--- src/rtl/icache_pkg.sv ---
// rtl/icache_pkg.sv - shared types, line geometry and address helpers for the instruction cache
package icache_pkg;

    typedef enum logic [1:0] {
        IDLE      = 2'd0,
        LOOKUP    = 2'd1,
        MISS_WAIT = 2'd2
    } state_t;

    localparam int LINE_BYTES = 8;
    localparam int OFFSET_W   = 3;
    localparam int MAX_ADDR_W = 64;

    // Callers zero-extend narrower addresses into this width and slice the result back.
    function automatic logic [MAX_ADDR_W-1:0] line_align(input logic [MAX_ADDR_W-1:0] addr);
        return {addr[MAX_ADDR_W-1:OFFSET_W], {OFFSET_W{1'b0}}};
    endfunction

endpackage

--- src/rtl/icache_line_array.sv ---
// rtl/icache_line_array.sv - valid/tag/data line storage with combinational read and one write port
module icache_line_array
    import icache_pkg::*;
#(
    parameter int NUM_LINES = 16,
    parameter int TAG_W     = 25
) (
    input  logic                         clk,
    input  logic                         reset,
    input  logic [$clog2(NUM_LINES)-1:0] i_rd_idx,
    output logic                         o_rd_valid,
    output logic [TAG_W-1:0]             o_rd_tag,
    output logic [LINE_BYTES*8-1:0]      o_rd_data,
    input  logic                         i_we,
    input  logic [$clog2(NUM_LINES)-1:0] i_wr_idx,
    input  logic [TAG_W-1:0]             i_wr_tag,
    input  logic [LINE_BYTES*8-1:0]      i_wr_data,
    input  logic                         i_clear_all
);

    logic [NUM_LINES-1:0]      r_valid;
    logic [TAG_W-1:0]          r_tag  [NUM_LINES];
    logic [LINE_BYTES*8-1:0]   r_data [NUM_LINES];

    always_ff @(posedge clk or negedge reset) begin
        if (!reset) begin
            r_valid <= '0;
        end else if (i_clear_all) begin
            r_valid <= '0;
        end else if (i_we) begin
            r_valid[i_wr_idx] <= 1'b1;
        end
    end

    // Tag and data carry no reset; a line is only trusted through its valid bit.
    always_ff @(posedge clk) begin
        if (i_we) begin
            r_tag[i_wr_idx]  <= i_wr_tag;
            r_data[i_wr_idx] <= i_wr_data;
        end
    end

    assign o_rd_valid = r_valid[i_rd_idx];
    assign o_rd_tag   = r_tag[i_rd_idx];
    assign o_rd_data  = r_data[i_rd_idx];

endmodule

--- src/rtl/icache_fill_controller.sv ---
// rtl/icache_fill_controller.sv - direct-mapped icache fetch/refill controller; ICACHE_STATS_EN adds hit/miss counters
module icache_fill_controller
    import icache_pkg::*;
#(
    parameter int NUM_LINES = 16,
    parameter int ADDR_W    = 32
) (
    input  logic              clk,
    input  logic              reset,
    input  logic              cpu_req,
    input  logic [ADDR_W-1:0] cpu_addr,
    input  logic              flush,
    output logic              cpu_ready,
    output logic [31:0]       cpu_instr,
    output logic              busy,
    output logic [ADDR_W-1:0] address,
    output logic              cache_miss,
    input  logic [63:0]       block,
    input  logic              cache_write
`ifdef ICACHE_STATS_EN
    ,
    output logic [31:0]       hit_count,
    output logic [31:0]       miss_count
`endif
);

    localparam int IDX_W = $clog2(NUM_LINES);
    localparam int TAG_W = ADDR_W - OFFSET_W - IDX_W;

    state_t              r_state;
    state_t              w_next_state;
    logic [ADDR_W-1:0]   r_req_addr;
    logic                r_cpu_ready;
    logic [31:0]         r_cpu_instr;
    logic                r_busy;
    logic [ADDR_W-1:0]   r_address;
    logic                r_cache_miss;

    logic                w_next_ready;
    logic [31:0]         w_next_instr;
    logic [ADDR_W-1:0]   w_next_address;
    logic                w_next_miss;
    logic                w_latch_req;
    logic                w_we;
    logic                w_clear_all;
    logic                w_hit;

    logic [IDX_W-1:0]    w_req_idx;
    logic [TAG_W-1:0]    w_req_tag;
    logic                w_rd_valid;
    logic [TAG_W-1:0]    w_rd_tag;
    logic [63:0]         w_rd_data;
    logic [MAX_ADDR_W-1:0] w_aligned_full;
    logic [ADDR_W-1:0]   w_aligned;

    assign w_req_idx      = r_req_addr[OFFSET_W +: IDX_W];
    assign w_req_tag      = r_req_addr[ADDR_W-1 -: TAG_W];
    assign w_aligned_full = line_align(MAX_ADDR_W'(r_req_addr));
    assign w_aligned      = w_aligned_full[ADDR_W-1:0];
    assign w_hit          = w_rd_valid && (w_rd_tag == w_req_tag);

    icache_line_array #(
        .NUM_LINES (NUM_LINES),
        .TAG_W     (TAG_W)
    ) u_lines (
        .clk         (clk),
        .reset       (reset),
        .i_rd_idx    (w_req_idx),
        .o_rd_valid  (w_rd_valid),
        .o_rd_tag    (w_rd_tag),
        .o_rd_data   (w_rd_data),
        .i_we        (w_we),
        .i_wr_idx    (w_req_idx),
        .i_wr_tag    (w_req_tag),
        .i_wr_data   (block),
        .i_clear_all (w_clear_all)
    );

    always_comb begin
        w_next_state   = r_state;
        w_next_ready   = 1'b0;
        w_next_instr   = r_cpu_instr;
        w_next_address = r_address;
        w_next_miss    = r_cache_miss;
        w_latch_req    = 1'b0;
        w_we           = 1'b0;
        w_clear_all    = 1'b0;
        case (r_state)
            IDLE: begin
                if (flush) begin
                    w_clear_all = 1'b1;
                end else if (cpu_req) begin
                    w_latch_req  = 1'b1;
                    w_next_state = LOOKUP;
                end
            end
            LOOKUP: begin
                if (w_hit) begin
                    w_next_ready = 1'b1;
                    w_next_instr = r_req_addr[2] ? w_rd_data[63:32] : w_rd_data[31:0];
                    w_next_state = IDLE;
                end else begin
                    w_next_miss    = 1'b1;
                    w_next_address = w_aligned;
                    w_next_state   = MISS_WAIT;
                end
            end
            MISS_WAIT: begin
                // Strobes outside this state never reach the array.
                if (cache_write) begin
                    w_we         = 1'b1;
                    w_next_miss  = 1'b0;
                    w_next_state = LOOKUP;
                end
            end
            default: w_next_state = IDLE;
        endcase
    end

    always_ff @(posedge clk or negedge reset) begin
        if (!reset) begin
            r_state      <= IDLE;
            r_req_addr   <= '0;
            r_cpu_ready  <= 1'b0;
            r_cpu_instr  <= '0;
            r_busy       <= 1'b0;
            r_address    <= '0;
            r_cache_miss <= 1'b0;
        end else begin
            r_state      <= w_next_state;
            r_cpu_ready  <= w_next_ready;
            r_cpu_instr  <= w_next_instr;
            r_busy       <= (w_next_state != IDLE);
            r_address    <= w_next_address;
            r_cache_miss <= w_next_miss;
            if (w_latch_req) begin
                r_req_addr <= cpu_addr;
            end
        end
    end

    assign cpu_ready  = r_cpu_ready;
    assign cpu_instr  = r_cpu_instr;
    assign busy       = r_busy;
    assign address    = r_address;
    assign cache_miss = r_cache_miss;

`ifdef ICACHE_STATS_EN
    logic        r_refill_lookup;
    logic [31:0] r_hit_count;
    logic [31:0] r_miss_count;

    // The lookup that follows a refill always hits and is not a real hit.
    always_ff @(posedge clk or negedge reset) begin
        if (!reset) begin
            r_refill_lookup <= 1'b0;
            r_hit_count     <= '0;
            r_miss_count    <= '0;
        end else begin
            if (r_state == MISS_WAIT && cache_write) begin
                r_refill_lookup <= 1'b1;
            end else if (r_state == LOOKUP) begin
                r_refill_lookup <= 1'b0;
            end
            if (r_state == LOOKUP && w_hit && !r_refill_lookup && r_hit_count != 32'hFFFF_FFFF) begin
                r_hit_count <= r_hit_count + 32'd1;
            end
            if (r_state == LOOKUP && !w_hit && r_miss_count != 32'hFFFF_FFFF) begin
                r_miss_count <= r_miss_count + 32'd1;
            end
        end
    end

    assign hit_count  = r_hit_count;
    assign miss_count = r_miss_count;
`endif

endmodule

--- config.mk ---
export PLATFORM = ihp-sg13g2
export DESIGN_NAME = icache_fill_controller
export DESIGN_NICKNAME = d
export VERILOG_FILES = /design/src/rtl/icache_pkg.sv /design/src/rtl/icache_line_array.sv /design/src/rtl/icache_fill_controller.sv
export SDC_FILE = /design/constraint.sdc
export NUM_CORES = 1
export LEC_CHECK = 0
export CORE_ASPECT_RATIO = 1.2
export CORE_MARGIN = 22
export CORE_UTILIZATION = 35
export CTS_BUF_LIST = sg13g2_buf_4 sg13g2_buf_8 sg13g2_buf_16
export CTS_CLUSTER_SIZE = 5
export DETAILED_ROUTE_END_ITERATION = 7
export DONT_BUFFER_PORTS = 1
export PLACE_DENSITY = 0.55
export RECOVER_POWER = 100
export SLEW_MARGIN = 20
export SYNTH_ARGS = -nofsm -noshare
export SYNTH_HDL_FRONTEND = slang
export SYNTH_SLANG_ARGS = --single-unit
--- constraint.sdc ---
create_clock -name clk -period 1.8 [get_ports clk]
set_input_delay 0.36 -clock clk [delete_from_list [all_inputs] [get_ports clk]]
set_output_delay 0.36 -clock clk [all_outputs]
set_load 0.005 [all_outputs]
# Yosys cells after proc, flatten, opt, wreduce, memory -nomap -nowiden
# Memories as Yosys holds them, arrays and structs flattened.
# Cells that the tools add are included.
# word_totals
ff_bits	114
ramBits	1424
in_bits	101
out_inout_bits	67
elab_cells	54
memories	2
# mem_list
name	depth	word_bits	read_ports	rd_clocked_by_memory_dff	write_ports	line	source
u_lines.r_data	16	64	1	0	1	icache_line_array.sv:23	logic [LINE_BYTES*8-1:0] r_data [NUM_LINES];
u_lines.r_tag	16	25	1	0	1	icache_line_array.sv:22	logic [TAG_W-1:0] r_tag [NUM_LINES];
# classes
order_cmp	2
n_eq_ne	5
muxes	26
bitwise	2
n_reduce_logical	9
# op_table
op	count
16-bit 2-to-1 mux	2
32-bit 2-to-1 mux	1
25-bit == test	1
16-bit bitwise OR	1
1-bit 2-to-1 mux	15
2-bit 2-to-1 mux	4
2-bit one-hot mux with 3 select lines	1
2-bit nonzero test	3
4-bit by 5-bit less-than comparator with 1-bit output, second input constant	1
1-bit binary-select mux with 4-bit select	1
1-bit demux with 4-bit select	1
4-bit by 1-bit greater-or-equal comparator with 1-bit output, second input constant	1
2-bit != test, second input constant	2
2-bit AND reduction	2
3-bit AND reduction	1
2-bit by 1-bit == test with 1-bit output, second input constant	1
2-bit == test, second input constant	1
1-bit logical AND	2
2-bit logical NOT	1
1-bit one-hot mux with 2 select lines	1
1-bit NOT	1

# Longest topological paths before layout
# Gate-level depths: netlist of run 1.
# depth
depth_word	7
mapped_depth	15
ltp_nobuf	8

# Modules after synthesis
# From an unflattened synthesis of run 1, not the netlist that was laid out.
# hier_totals
hier_cells	4470
area_unflattened_um2	131686.7
# by_module_without_submodules
module	instances	cells_each	area_each_um2
icache_line_array	1	4182	123855.8
icache_fill_controller	1	288	7831.0

# Worst setup path before layout of run 1
# Ideal clock, no wire load.
# synth_path
path_type	register to register
start	reg r_req_addr[4]
end	reg r_cpu_instr[10] (netlist: cpu_instr[10])
setup_time_ps	118
t_arrival_ps	1773
required_ps	1682
setup_slack_ps	-91
stages_incl_launch_ff	15
path_buffers	6
cell_sequence	dfrbpq_1 > buf_8 > buf_16 > buf_16 > mux2_1 > mux4_1 > xnor2_1 > nor4_2 > nand3_1 > a221oi_1 > buf_2 > nand4_1 > buf_4 > buf_16 > mux2_1
# synth_via
elab_chain_cells	4
elab_cells_between_ends	8
cone_classes	eq/ne: 1; mux: 3; reduce/logical: 2; memory: 2
# synth_lines
item	line	source
start: declaration	icache_fill_controller.sv:32	logic [ADDR_W-1:0] r_req_addr;
start signal: assignment	icache_fill_controller.sv:137	r_req_addr <= cpu_addr;
memory read 16 x 25 bit / 1-bit binary-select mux with 4-bit select (equally long branches)	n/a	
25-bit == test / 1-bit 2-to-1 mux (equally long branches)	icache_fill_controller.sv:60, icache_line_array.sv:43	
1-bit logical AND	icache_fill_controller.sv:60	assign w_hit = w_rd_valid && (w_rd_tag == w_req_tag);
2-bit AND reduction (no source line)	n/a	
end signal: assignment	icache_fill_controller.sv:132	r_cpu_instr <= w_next_instr;
end: declaration	icache_fill_controller.sv:34	logic [31:0] r_cpu_instr;
# Parallel ways exist; a longest one is shown, timed or not. The select of a mux whose other input is x is not followed.
# A chain may end at the register's enable or synchronous reset.

# Worst setup path in the final report of run 1
# layout_path
start	reg r_req_addr[5]
end	reg r_cpu_instr[16] (netlist: cpu_instr[16])
# The elaborated chain is that of the path after synthesis.

==> results of run 1 <==
==> layer usage <==
metal   share of wire  vias to the layer above  track usage  routed length (um)
Metal2           0.53                    20100        0.197              151000
Metal1              -                    22300            -                   -
Metal3           0.46                      346        0.142              131000
Metal4         0.0084                       14     0.000784                2390
Metal5        0.00043                        -            0                 122
==> logic make-up after synthesis <==
logic type	share of synthesized area
DFF	0.583
buffers and inverters	0.0403
and+or+nand+nor	0.0239
other	0.000113
xor gates and xnor gates	0.00225
muxes	0.343
AOI/OAI and AO/OA	0.00662
==> final cells by class <==
cell class | instances | share of cell area
Timing Repair Buffer | 1335 | 0.0995
Clock inverter | 1 | 0.0000321
Antenna cell | 2 | 0.0000643
Inverter | 19 | 0.000643
Tie cell | 1427 | 0.0611
Sequential cell | 1536 | 0.444
Clock buffer | 402 | 0.108
Multi-Input combinational cell | 2433 | 0.287
==> how the worst max path moves through the flow <==
stage	slack [ns]	endpoint
6_report	-0.85	cpu_instr[16]
5_1_grt	-1.12	cpu_instr[28]
4_1_cts	-0.94	cpu_instr[22]
3_5_place_dp	-1.03	cpu_instr[26]
3_3_place_gp	-1.02	cpu_instr[24]
2_1_floorplan	-0.08	cpu_instr[10]
==> cells in the mapped netlist <==
| cell type | instances |
|---|---|
| mux2_1 | 1579 |
| dfrbpq_1 | 1536 |
| mux4_1 | 411 |
| buf_1 | 321 |
| buf_2 | 158 |
| nor2_1 | 82 |
| nand2_1 | 64 |
| nand4_1 | 63 |
| o21ai_1 | 59 |
| nand2b_1 | 48 |
| buf_8 | 25 |
| and2_1 | 23 |
| inv_1 | 17 |
| xnor2_1 | 15 |
| buf_4 | 13 |
| nor3_1 | 13 |
| buf_16 | 12 |
| a221oi_1 | 10 |
| nand3_1 | 9 |
| nor4_2 | 8 |
| or2_1 | 8 |
| a22oi_1 | 7 |
| a21oi_1 | 5 |
| nor4_1 | 5 |
| xor2_1 | 5 |
| and3_1 | 4 |
| and4_1 | 4 |
| a21o_1 | 3 |
| nor2b_1 | 3 |
| nand3b_1 | 2 |
| or4_1 | 2 |
| a21oi_2 | 1 |
| inv_2 | 1 |
| inv_8 | 1 |
| tiehi | 1 |
| tielo | 1 |
==> through the flow <==
stage,hold slack (ns),std cells,setup slack [ns]
2_1_floorplan,0.270,5944,-0.0771
3_3_place_gp,0.308,6502,-1.02
3_5_place_dp,0.309,6502,-1.03
4_1_cts,0.000683,7016,-0.940
5_1_grt,-0.00796,7155,-1.12
6_report,0.0506,7155,-0.852
==> where the power goes <==
group	internal (W)	switching, W
Combinational	0.0218	0.0132
Sequential	0.0635	0.00444
Clock	0.0323	0.0130
==> sequential cells by signal, indices dropped and copies added (netlist names), 2 cells and up <==
register	count
cpu_instr	32
r_state	2
u_lines.r_valid	16
u_lines.r_data	1024
address	29
u_lines.r_tag	400
r_req_addr	30
==> what timing repair did <==
action                                  4_1_cts  5_1_grt
hold buffers                                 99        2
gates resized for setup                      72       26
setup buffers                                15       18
hold endpoints to repair                   1001        8
pin swaps                                    18       16
endpoints found under the setup margin      573      624
==> out/results.tsv, run 1 <==
metric	value	unit
yosys_warnings	1	
fill_cells	19800	
path_clk_slew	0.02	ns
crit_fanout	8	
power	0.148	W
cpMostUsedCell	buf_16	
fin_crit	2.65	ns
antenna_found_initial	9	
syn-cell-area	0.129	sq mm
die_w	598	um
cts-root-buf	buf_16	
hp-class	input port to async pin	
rows	175	
grt_max_degree	113	
vias	42700	
die_area	0.424	sq mm
violations	fanout limit, setup timing	
final_cell_mix	1577 x mux2_1, 1533 x dfrbpq_1, 1424 x tiehi	
taps	0	
drt-pass1-iter-count	5	
rsz0062_at_grt	yes	
tightest_slew	0.574	ns
overflow	0	
pin_count	168	
outcome	complete, but fails checks	
rrSetupSlack	-0.85	ns
clkLatencyLatePin	0.46	ns
vias_per_cell	5.97	
cp-startpoint	r_req_addr[5]	
fin_crit_sh	1.47	
synth.largest_area_cell	dfrbpq_1	
post-dp-hpwl	202000	um
cts_tree	built	
max_slew_margin	0.771	
crit_path_cell_trace	buf_16, buf_2, nand2_1, buf_4, nor3_1, nor4_1, a22oi_1, o21ai_1, a221oi_1, buf_2, nand4_1, buf_4, buf_16, buf_16, mux2_1	
r2r-start	r_req_addr[5]	
fin_worst_skew	0.0141	ns
path_class	flip-flop to flip-flop	
postRouteAntennaNets	0	
core-area	0.366	sq mm
clock_sinks	1536	
setup-tns-final	-92.01	ns
layout-drive-gt1-share	0.121	
finalNetCount	7242	
hold_viol	0	
r2r-end	cpu_instr[16]	
wl_per_cell	39.7	um
synth_cells	4519	
regArea	0.0753	sq mm
drt_iter0_markers	1753	
syn_avg_cell_area	28.5	sq um
worst_slack	-0.852	ns
crit_cells	15	
cts_buffer_depth	4	
arrival	2.97	ns
htree_levels	6	
first_global_vias	46800	
max_stage_delay	0.34	ns
die_h	709	um
final_area	0.169	sq mm
setup_viol	892	
worst_path_max_delay_cell	nand4_1	
cap_violations	0	
layout_commonest_cell	mux2_1	
grt.total_usage	0.0837	
yosys_register_bits	1536	
cp.required	2.12	ns
peakVddDrop	13300	uV
cellLeakagePower	13800	nW
drt_wl_total	284000	um
grt_first_pass_wirelength	402000	um
start_util	0.352	
path_buf_inv	7	
utilization	0.462	
clock.fmax	377	MHz
syn_to_final_growth	31.3	%
drc	0	
synth.top_cell.area_share	0.583	
r2r_cells	15	
cp-start-kind	flip-flop	
synth_cell_types	36	
place_congestion	0.503	
yosys-top-cells-area	dfrbpq_1 58%, mux2_1 22%, mux4_1 12%	
critPathTopFamily	buffers and inverters	
multi_input_area	0.0486	sq mm
maxSlewViolCount	0	
cts_buffers	389	
cp-end-kind	flip-flop	
portBuffers	0	
synth_seq_area_share	0.583	
drv_fanout	1	
placed_area	0.148	sq mm
power.density	876	mW/mm^2
(Power assumes the default switching activity.)
==> run 2, diff against run 1 <==
--- a/config.mk
+++ b/config.mk
@@ -12,7 +12,7 @@
 export CTS_CLUSTER_SIZE = 5
 export DETAILED_ROUTE_END_ITERATION = 7
 export DONT_BUFFER_PORTS = 1
-export PLACE_DENSITY = 0.55
+export PLACE_DENSITY = 0.53
 export RECOVER_POWER = 100
 export SLEW_MARGIN = 20
 export SYNTH_ARGS = -nofsm -noshare
==> constraint.sdc (replaced) <==
create_clock -name clk -period 3.3 [get_ports clk]
set_input_delay 0.165 -clock clk [delete_from_list [all_inputs] [get_ports clk]]
set_output_delay 0.165 -clock clk [all_outputs]
set_load 0.005 [all_outputs]
==> run 2 against run 1 <==
  * The run ends with fanout limit unresolved
  * Design area shrank 5.6%
  * Sequential cell count is the same
  * Clock skew grew 0.014 ns
  * Die area is the same
  * First-iteration DRC count shrank 12%
  * Total power shrank 47%
  * Critical endpoint is now u_lines.r_data[10][1]
  * Clock power shrank 45%
  * Final cell count shrank 7.0%
  * Largest power group unchanged
  * Sequential power shrank 45%
  * Count of clock-buffer cells in the layout is the same
  * Routed wire length shrank 3.5%
==> out/results.tsv, run 2 (synthesis results as in run 1) <==
metric	value	unit	change
whs	0.199	ns	+0.149 ns
placed_area	0.139	sq mm	-5.9%
arrival	3.39	ns	+0.42 ns
power.density	495	mW/mm^2	-43%
path_clk_slew	0.02	ns	about the same
cp.required	3.64	ns	+1.52 ns
peakVddDrop	8810	uV	-34%
outcome	complete, but fails checks		
utilization	0.436		-0.0260
clock.fmax	328	MHz	-13%
grt-busiest-layer	Metal2		
grt_util_metal4	0.000203		-0.000581
taps	0		unchanged
fill_cells	20300		+2.8%
hp-class	input port to flip-flop		
drc	0		unchanged
layout_commonest_cell	mux2_1		
die_w	598	um	unchanged
cts-root-buf	buf_16		
p_clk_frac	0.314		+0.008
syn_to_final_growth	23.9	%	
setup-tns-final	0	ns	+92.01 ns
pwr-share-seq	0.469		+0.011
post-dp-hpwl	193000	um	-4.7%
hold_viol	0		unchanged
finalNetCount	6742		-6.9%
switching_share	0.208		+0.00101
die_area	0.424	sq mm	unchanged
maxSlewViolCount	0		unchanged
final_area	0.160	sq mm	-5.6%
htree_levels	6		unchanged
grtUsagemetal2	0.187		-0.00918
portBuffers	0		unchanged
crit_fanout	8		unchanged
layout-drive-gt1-share	0.0717		-0.0494
fin_crit	3.05	ns	+0.398 ns
cap_violations	0		unchanged
p_int	0.0627	W	-47%
cp-start-kind	flip-flop		
grt_max_degree	75		-34%
core-area	0.366	sq mm	unchanged
drt_wl_total	274000	um	-3.5%
rsz0062_at_grt	no		
pin_count	168		unchanged
cts_setup_buffers	0		-15
place_congestion	0.499		-0.70%
path_class	flip-flop to flip-flop		
rows	175		unchanged
vias_per_cell	6.12		+2.5%
tightest_slew	0.918	ns	+0.344 ns
grt.total_usage	0.0807		-0.00302
cp-end-kind	flip-flop		
cts_resized	0		-100%
cts_buffers	389		unchanged
wl_per_cell	41.2	um	+3.7%
cts_tree	built		
clock_sinks	1536		unchanged
instances_no_fill	6657		-7.0%
setup_viol	0		-100%
clkLatencyLatePin	0.46	ns	about the same
rrSetupSlack	0.25	ns	+1.10 ns
antenna_found_initial	15		+6
postRouteAntennaNets	0		unchanged
die_h	709	um	unchanged
netSwitchingPower	0.0164	W	-46%
comb_power_share	0.217		-0.019
cts_buffer_depth	4		unchanged
overflow	0		unchanged
drv_fanout	2		+1
start_util	0.352		unchanged
first_global_vias	44900		-4.1%
fin_worst_skew	0.0278	ns	+0.0137 ns
vias	40800		-4.7%
drt-pass1-iter-count	4		-1
placed_cells	5990		-7.9%
fin_crit_sh	0.924		-0.549
drt_iter0_markers	1542		-12%
largest_reg_flops	1024		unchanged
grt_first_pass_wirelength	387000	um	-3.6%
max_slew_margin	0.634		-0.137
use_metal3	0.139		-0.00300
final_cell_mix	1579 x mux2_1, 1536 x dfrbpq_1, 1424 x tiehi		
max_flop_register	u_lines.r_data		
violations	fanout limit		
cellLeakagePower	14100	nW	+2.5%
run 2: final timing paths:
path                                      from               endpoint  depth (start not counted)
setup / recovery                 r_req_addr[4]  u_lines.r_data[10][1]                         10
min in group asynchronous                reset          r_req_addr[4]                          1
setup reg to reg                 r_req_addr[4]  u_lines.r_data[10][1]                         10
hold / removal                           flush             r_state[0]                          3
max in group asynchronous                reset            address[24]                          8
hold reg to reg            u_lines.r_valid[14]    u_lines.r_valid[14]                          2
run 2: layout make-up:
class | instances | area (sq um) | area share
clock buffers | 402 | 18200 | 0.114
repair buffers | 835 | 7380 | 0.0461
tie cells | 1427 | 10400 | 0.0648
inverters | 19 | 116 | 0.000726
clock inverters | 1 | 5.44 | 0.0000340
multi-input cells | 2433 | 48500 | 0.304
flip-flops and latches | 1536 | 75200 | 0.471
diodes | 4 | 21.8 | 0.000136
run 2: through the flow:
stage               worst slack, ns  total power, W
floorplan                      1.41          0.0500
global placement              0.323          0.0542
detailed placement            0.310          0.0544
CTS                           0.289          0.0795
global route                 0.0936          0.0819
finish                        0.250          0.0792
run 2: power by group through the flow:
stage          combinational [W]  clock [W]  sequential (W)
4_1_cts                   0.0174     0.0249          0.0372
3_5_place_dp              0.0170          0          0.0374
6_report                  0.0172     0.0248          0.0371
5_1_grt                   0.0185     0.0258          0.0377
3_3_place_gp              0.0170          0          0.0373
2_1_floorplan             0.0139          0          0.0362
run 2: repair_timing:
| action | in CTS | in global routing |
|---|---|---|
| hold endpoints to repair | 1132 | 0 |
| endpoints found under the setup margin | 0 | 0 |
| hold buffers | 105 | 0 |
run 2: critical path: stages (launching register included):
cell      delay [ns]
dfrbpq_1        0.24
buf_1           0.26
buf_1           0.21
buf_1           0.26
nand2b_1        0.26
or2_1           0.23
nor2_1          0.31
buf_1           0.37
buf_2           0.27
buf_1           0.27
mux2_1          0.22
run 2: layer usage:
metal,up-vias,routed length [um]
Metal1,21200,-
Metal2,19200,143000
Metal3,290,129000
Metal4,16,1930
Metal5,-,89
==> run 3, diff against run 2 <==
--- a/config.mk
+++ b/config.mk
@@ -17,4 +17,5 @@
 export SLEW_MARGIN = 20
 export SYNTH_ARGS = -nofsm -noshare
 export SYNTH_HDL_FRONTEND = slang
+export SYNTH_HIERARCHICAL = 1
 export SYNTH_SLANG_ARGS = --single-unit
==> run 3 against run 2 <==
  * Critical path type unchanged
  * Via count down 2.4%
  * Global-route usage down 0.15 points
  * Setup slack better by 0.028 ns
  * First-iteration DRC count down 9.7%
  * Final cell count down 0.62%
  * The flow still finishes with violations (fanout limit)
  * Sequential cell count unchanged
==> out/results.tsv, run 3 <==
metric	value	unit	change
rows	177		+1.1%
outcome	complete, but fails checks		
grt_first_pass_wirelength	385000	um	-0.61%
wl_per_cell	41.5	um	+0.65%
arrival	3.36	ns	-0.03 ns
final_cell_mix	1559 x mux2_1, 1536 x dfrbpq_1, 1424 x tiehi		
htree_levels	6		unchanged
fin_crit_sh	0.916		-0.00863
die_w	604	um	+0.96%
cts_tree	built		
crit_fanout	8		unchanged
maxSlewViolCount	0		unchanged
clkLatencyLatePin	0.46	ns	about the same
fin_worst_skew	0.0147	ns	-0.0131 ns
synth.largest_area_cell	dfrbpq_1		
path_clk_slew	0.03	ns	about the same
cellLeakagePower	14800	nW	+4.7%
yosys_register_bits	1536		unchanged
clock_sinks	1536		unchanged
largest_reg_flops	1024		unchanged
start_util	0.352		-0.000370
overflow	0		unchanged
drc	0		unchanged
cp.required	3.64	ns	about the same
syn-cell-area	0.132	sq mm	+2.1%
peakVddDrop	13000	uV	+48%
cts_resized	0		unchanged
synth_seq_area_share	0.571		-0.0119
postRouteAntennaNets	0		unchanged
rrSetupSlack	0.28	ns	+0.03 ns
vias	39800		-2.4%
grt_max_degree	74		-1.3%
grt.total_usage	0.0792		-0.00147
cp-start-kind	flip-flop		
cp-end-kind	flip-flop		
violations	fanout limit		
post-dp-hpwl	195000	um	+0.95%
max_slew_margin	0.683		+0.0494
cts_setup_buffers	0		unchanged
whs	0.212	ns	+0.0125 ns
power.density	498	mW/mm^2	+0.56%
die_area	0.432	sq mm	+1.9%
antenna_found_initial	18		+3
path_class	flip-flop to flip-flop		
max_flop_register	u_lines/r_data		
synth_ff_type	dfrbpq_1		
ctsHoldBuffers	103		-1.9%
portBuffers	0		unchanged
cts_buffer_depth	4		unchanged
yosys-top-cells-area	dfrbpq_1 57%, mux2_1 21%, mux4_1 9.7%		
cap_violations	0		unchanged
first_global_vias	44000		-1.9%
finalNetCount	6703		-0.58%
ys_top_cells_by_count	1559 x mux2_1, 1536 x dfrbpq_1, 336 x mux4_1, 196 x buf_1, 160 x a22oi_1		
drv_fanout	2		unchanged
tightest_slew	0.794	ns	-0.124 ns
clock.fmax	331	MHz	+0.94%
setup_viol	0		unchanged
instances_no_fill	6616		-0.62%
yosys_warnings	4		+3
syn_to_final_growth	19.3	%	
die_h	716	um	+0.97%
cts-root-buf	buf_16		
syn_avg_cell_area	29.5	sq um	+3.2%
drt_wl_total	274000	um	about the same
synth_cells	4470		-1.1%
setup-tns-final	0	ns	unchanged
rsz0062_at_grt	no		
layout-drive-gt1-share	0.0711		-0.000636
placed_cells	5956		-0.57%
vias_per_cell	6.01		-1.8%
core-area	0.374	sq mm	+2.2%
taps	0		unchanged
pin_count	168		unchanged
drt_iter0_markers	1392		-9.7%
synth_cell_types	32		-11%
layout_commonest_cell	mux2_1		
hp-class	input port to flip-flop		
place_congestion	0.479		-4.1%
hold_viol	0		unchanged
synth.most_common_cell	mux2_1		
cts_buffers	389		unchanged
synth.top_cell.area_share	0.571		-0.0119
fin_crit	3.02	ns	-0.0285 ns
drt-pass1-iter-count	4		unchanged
run 3: cell types whose count changed in the layout (fill, tap and decap cells not counted), moves of 10 or more:
cell	previous run	this run
nor2_1	82	53
and2_1	23	2
a221oi_1	10	0
o21ai_1	59	24
nand3_1	9	37
mux4_1	411	336
xnor2_1	15	25
nand2_1	64	115
mux2_1	1579	1559
inv_1	19	3
a22oi_1	7	160
nand4_1	63	18
run 3: per-stage QoR:
step	util	instance area, sq um	power [W]	worst slack, ns
4_1_cts	0.418	156000	0.0786	0.327
3_5_place_dp	0.365	137000	0.0535	0.334
5_1_grt	0.420	157000	0.0810	0.0644
3_3_place_gp	0.365	137000	0.0534	0.241
6_report	0.420	157000	0.0782	0.279
2_1_floorplan	-	142000	0.0494	1.30
run 3: critical path, stage by stage, from the launching register on:
cell      delay (ns)
dfrbpq_1        0.23
buf_1           0.18
buf_1           0.16
buf_1           0.15
buf_1           0.19
buf_1           0.17
nand2b_1        0.18
nor2_1          0.64
buf_1           0.43
buf_1           0.35
mux2_1          0.23
run 3: logic make-up (layout without fill, tap and decap cells):
kind of cell    after synthesis  in the layout  share of synthesized area
buf+inv                     523           1242                     0.0790
xor+xnor                     25             25                    0.00276
flops                      1536           1536                      0.571
other cells                   2           1429                   0.000110
simple gates                303            303                     0.0197
compound gates              186            186                     0.0150
mux                        1895           1895                      0.312
run 3: cell type report:
cell class                      count  area (sq um)
Tie cell                         1427         10400
Clock inverter                      1          5.44
Multi-Input combinational cell   2409         46000
Clock buffer                      402         18200
Fill cell                       21100        217000
Antenna cell                        2          10.9
Sequential cell                  1536         75200
Timing Repair Buffer              837          7300
Inverter                            2          10.9
run 3: path summary, 6_finish.rpt:
| check | startpoint | endpoint | cells after the start |
|---|---|---|---|
| worst min-delay path | cpu_addr[19] | r_req_addr[19] | 2 |
| max in group asynchronous | reset | address[9] | 6 |
| min in group asynchronous | reset | cpu_instr[25] | 2 |
| worst max register to register | r_req_addr[4] | u_lines/r_data[5][50] | 10 |
| worst max-delay path | r_req_addr[4] | u_lines/r_data[5][50] | 10 |
| worst min register to register | u_lines/r_valid[12] | u_lines/r_valid[12] | 2 |
run 3: per-layer routing:
metal   part of all wire  GRT usage  wire length, um
Metal2              0.52      0.181           143000
Metal5           0.00066          0              180
Metal3              0.47      0.139           130000
Metal4            0.0051   0.000322             1400
run 3: where the power goes:
part	internal [W]	switching (W)
clock network	0.0176	0.00712
logic	0.00960	0.00682
registers	0.0346	0.00245
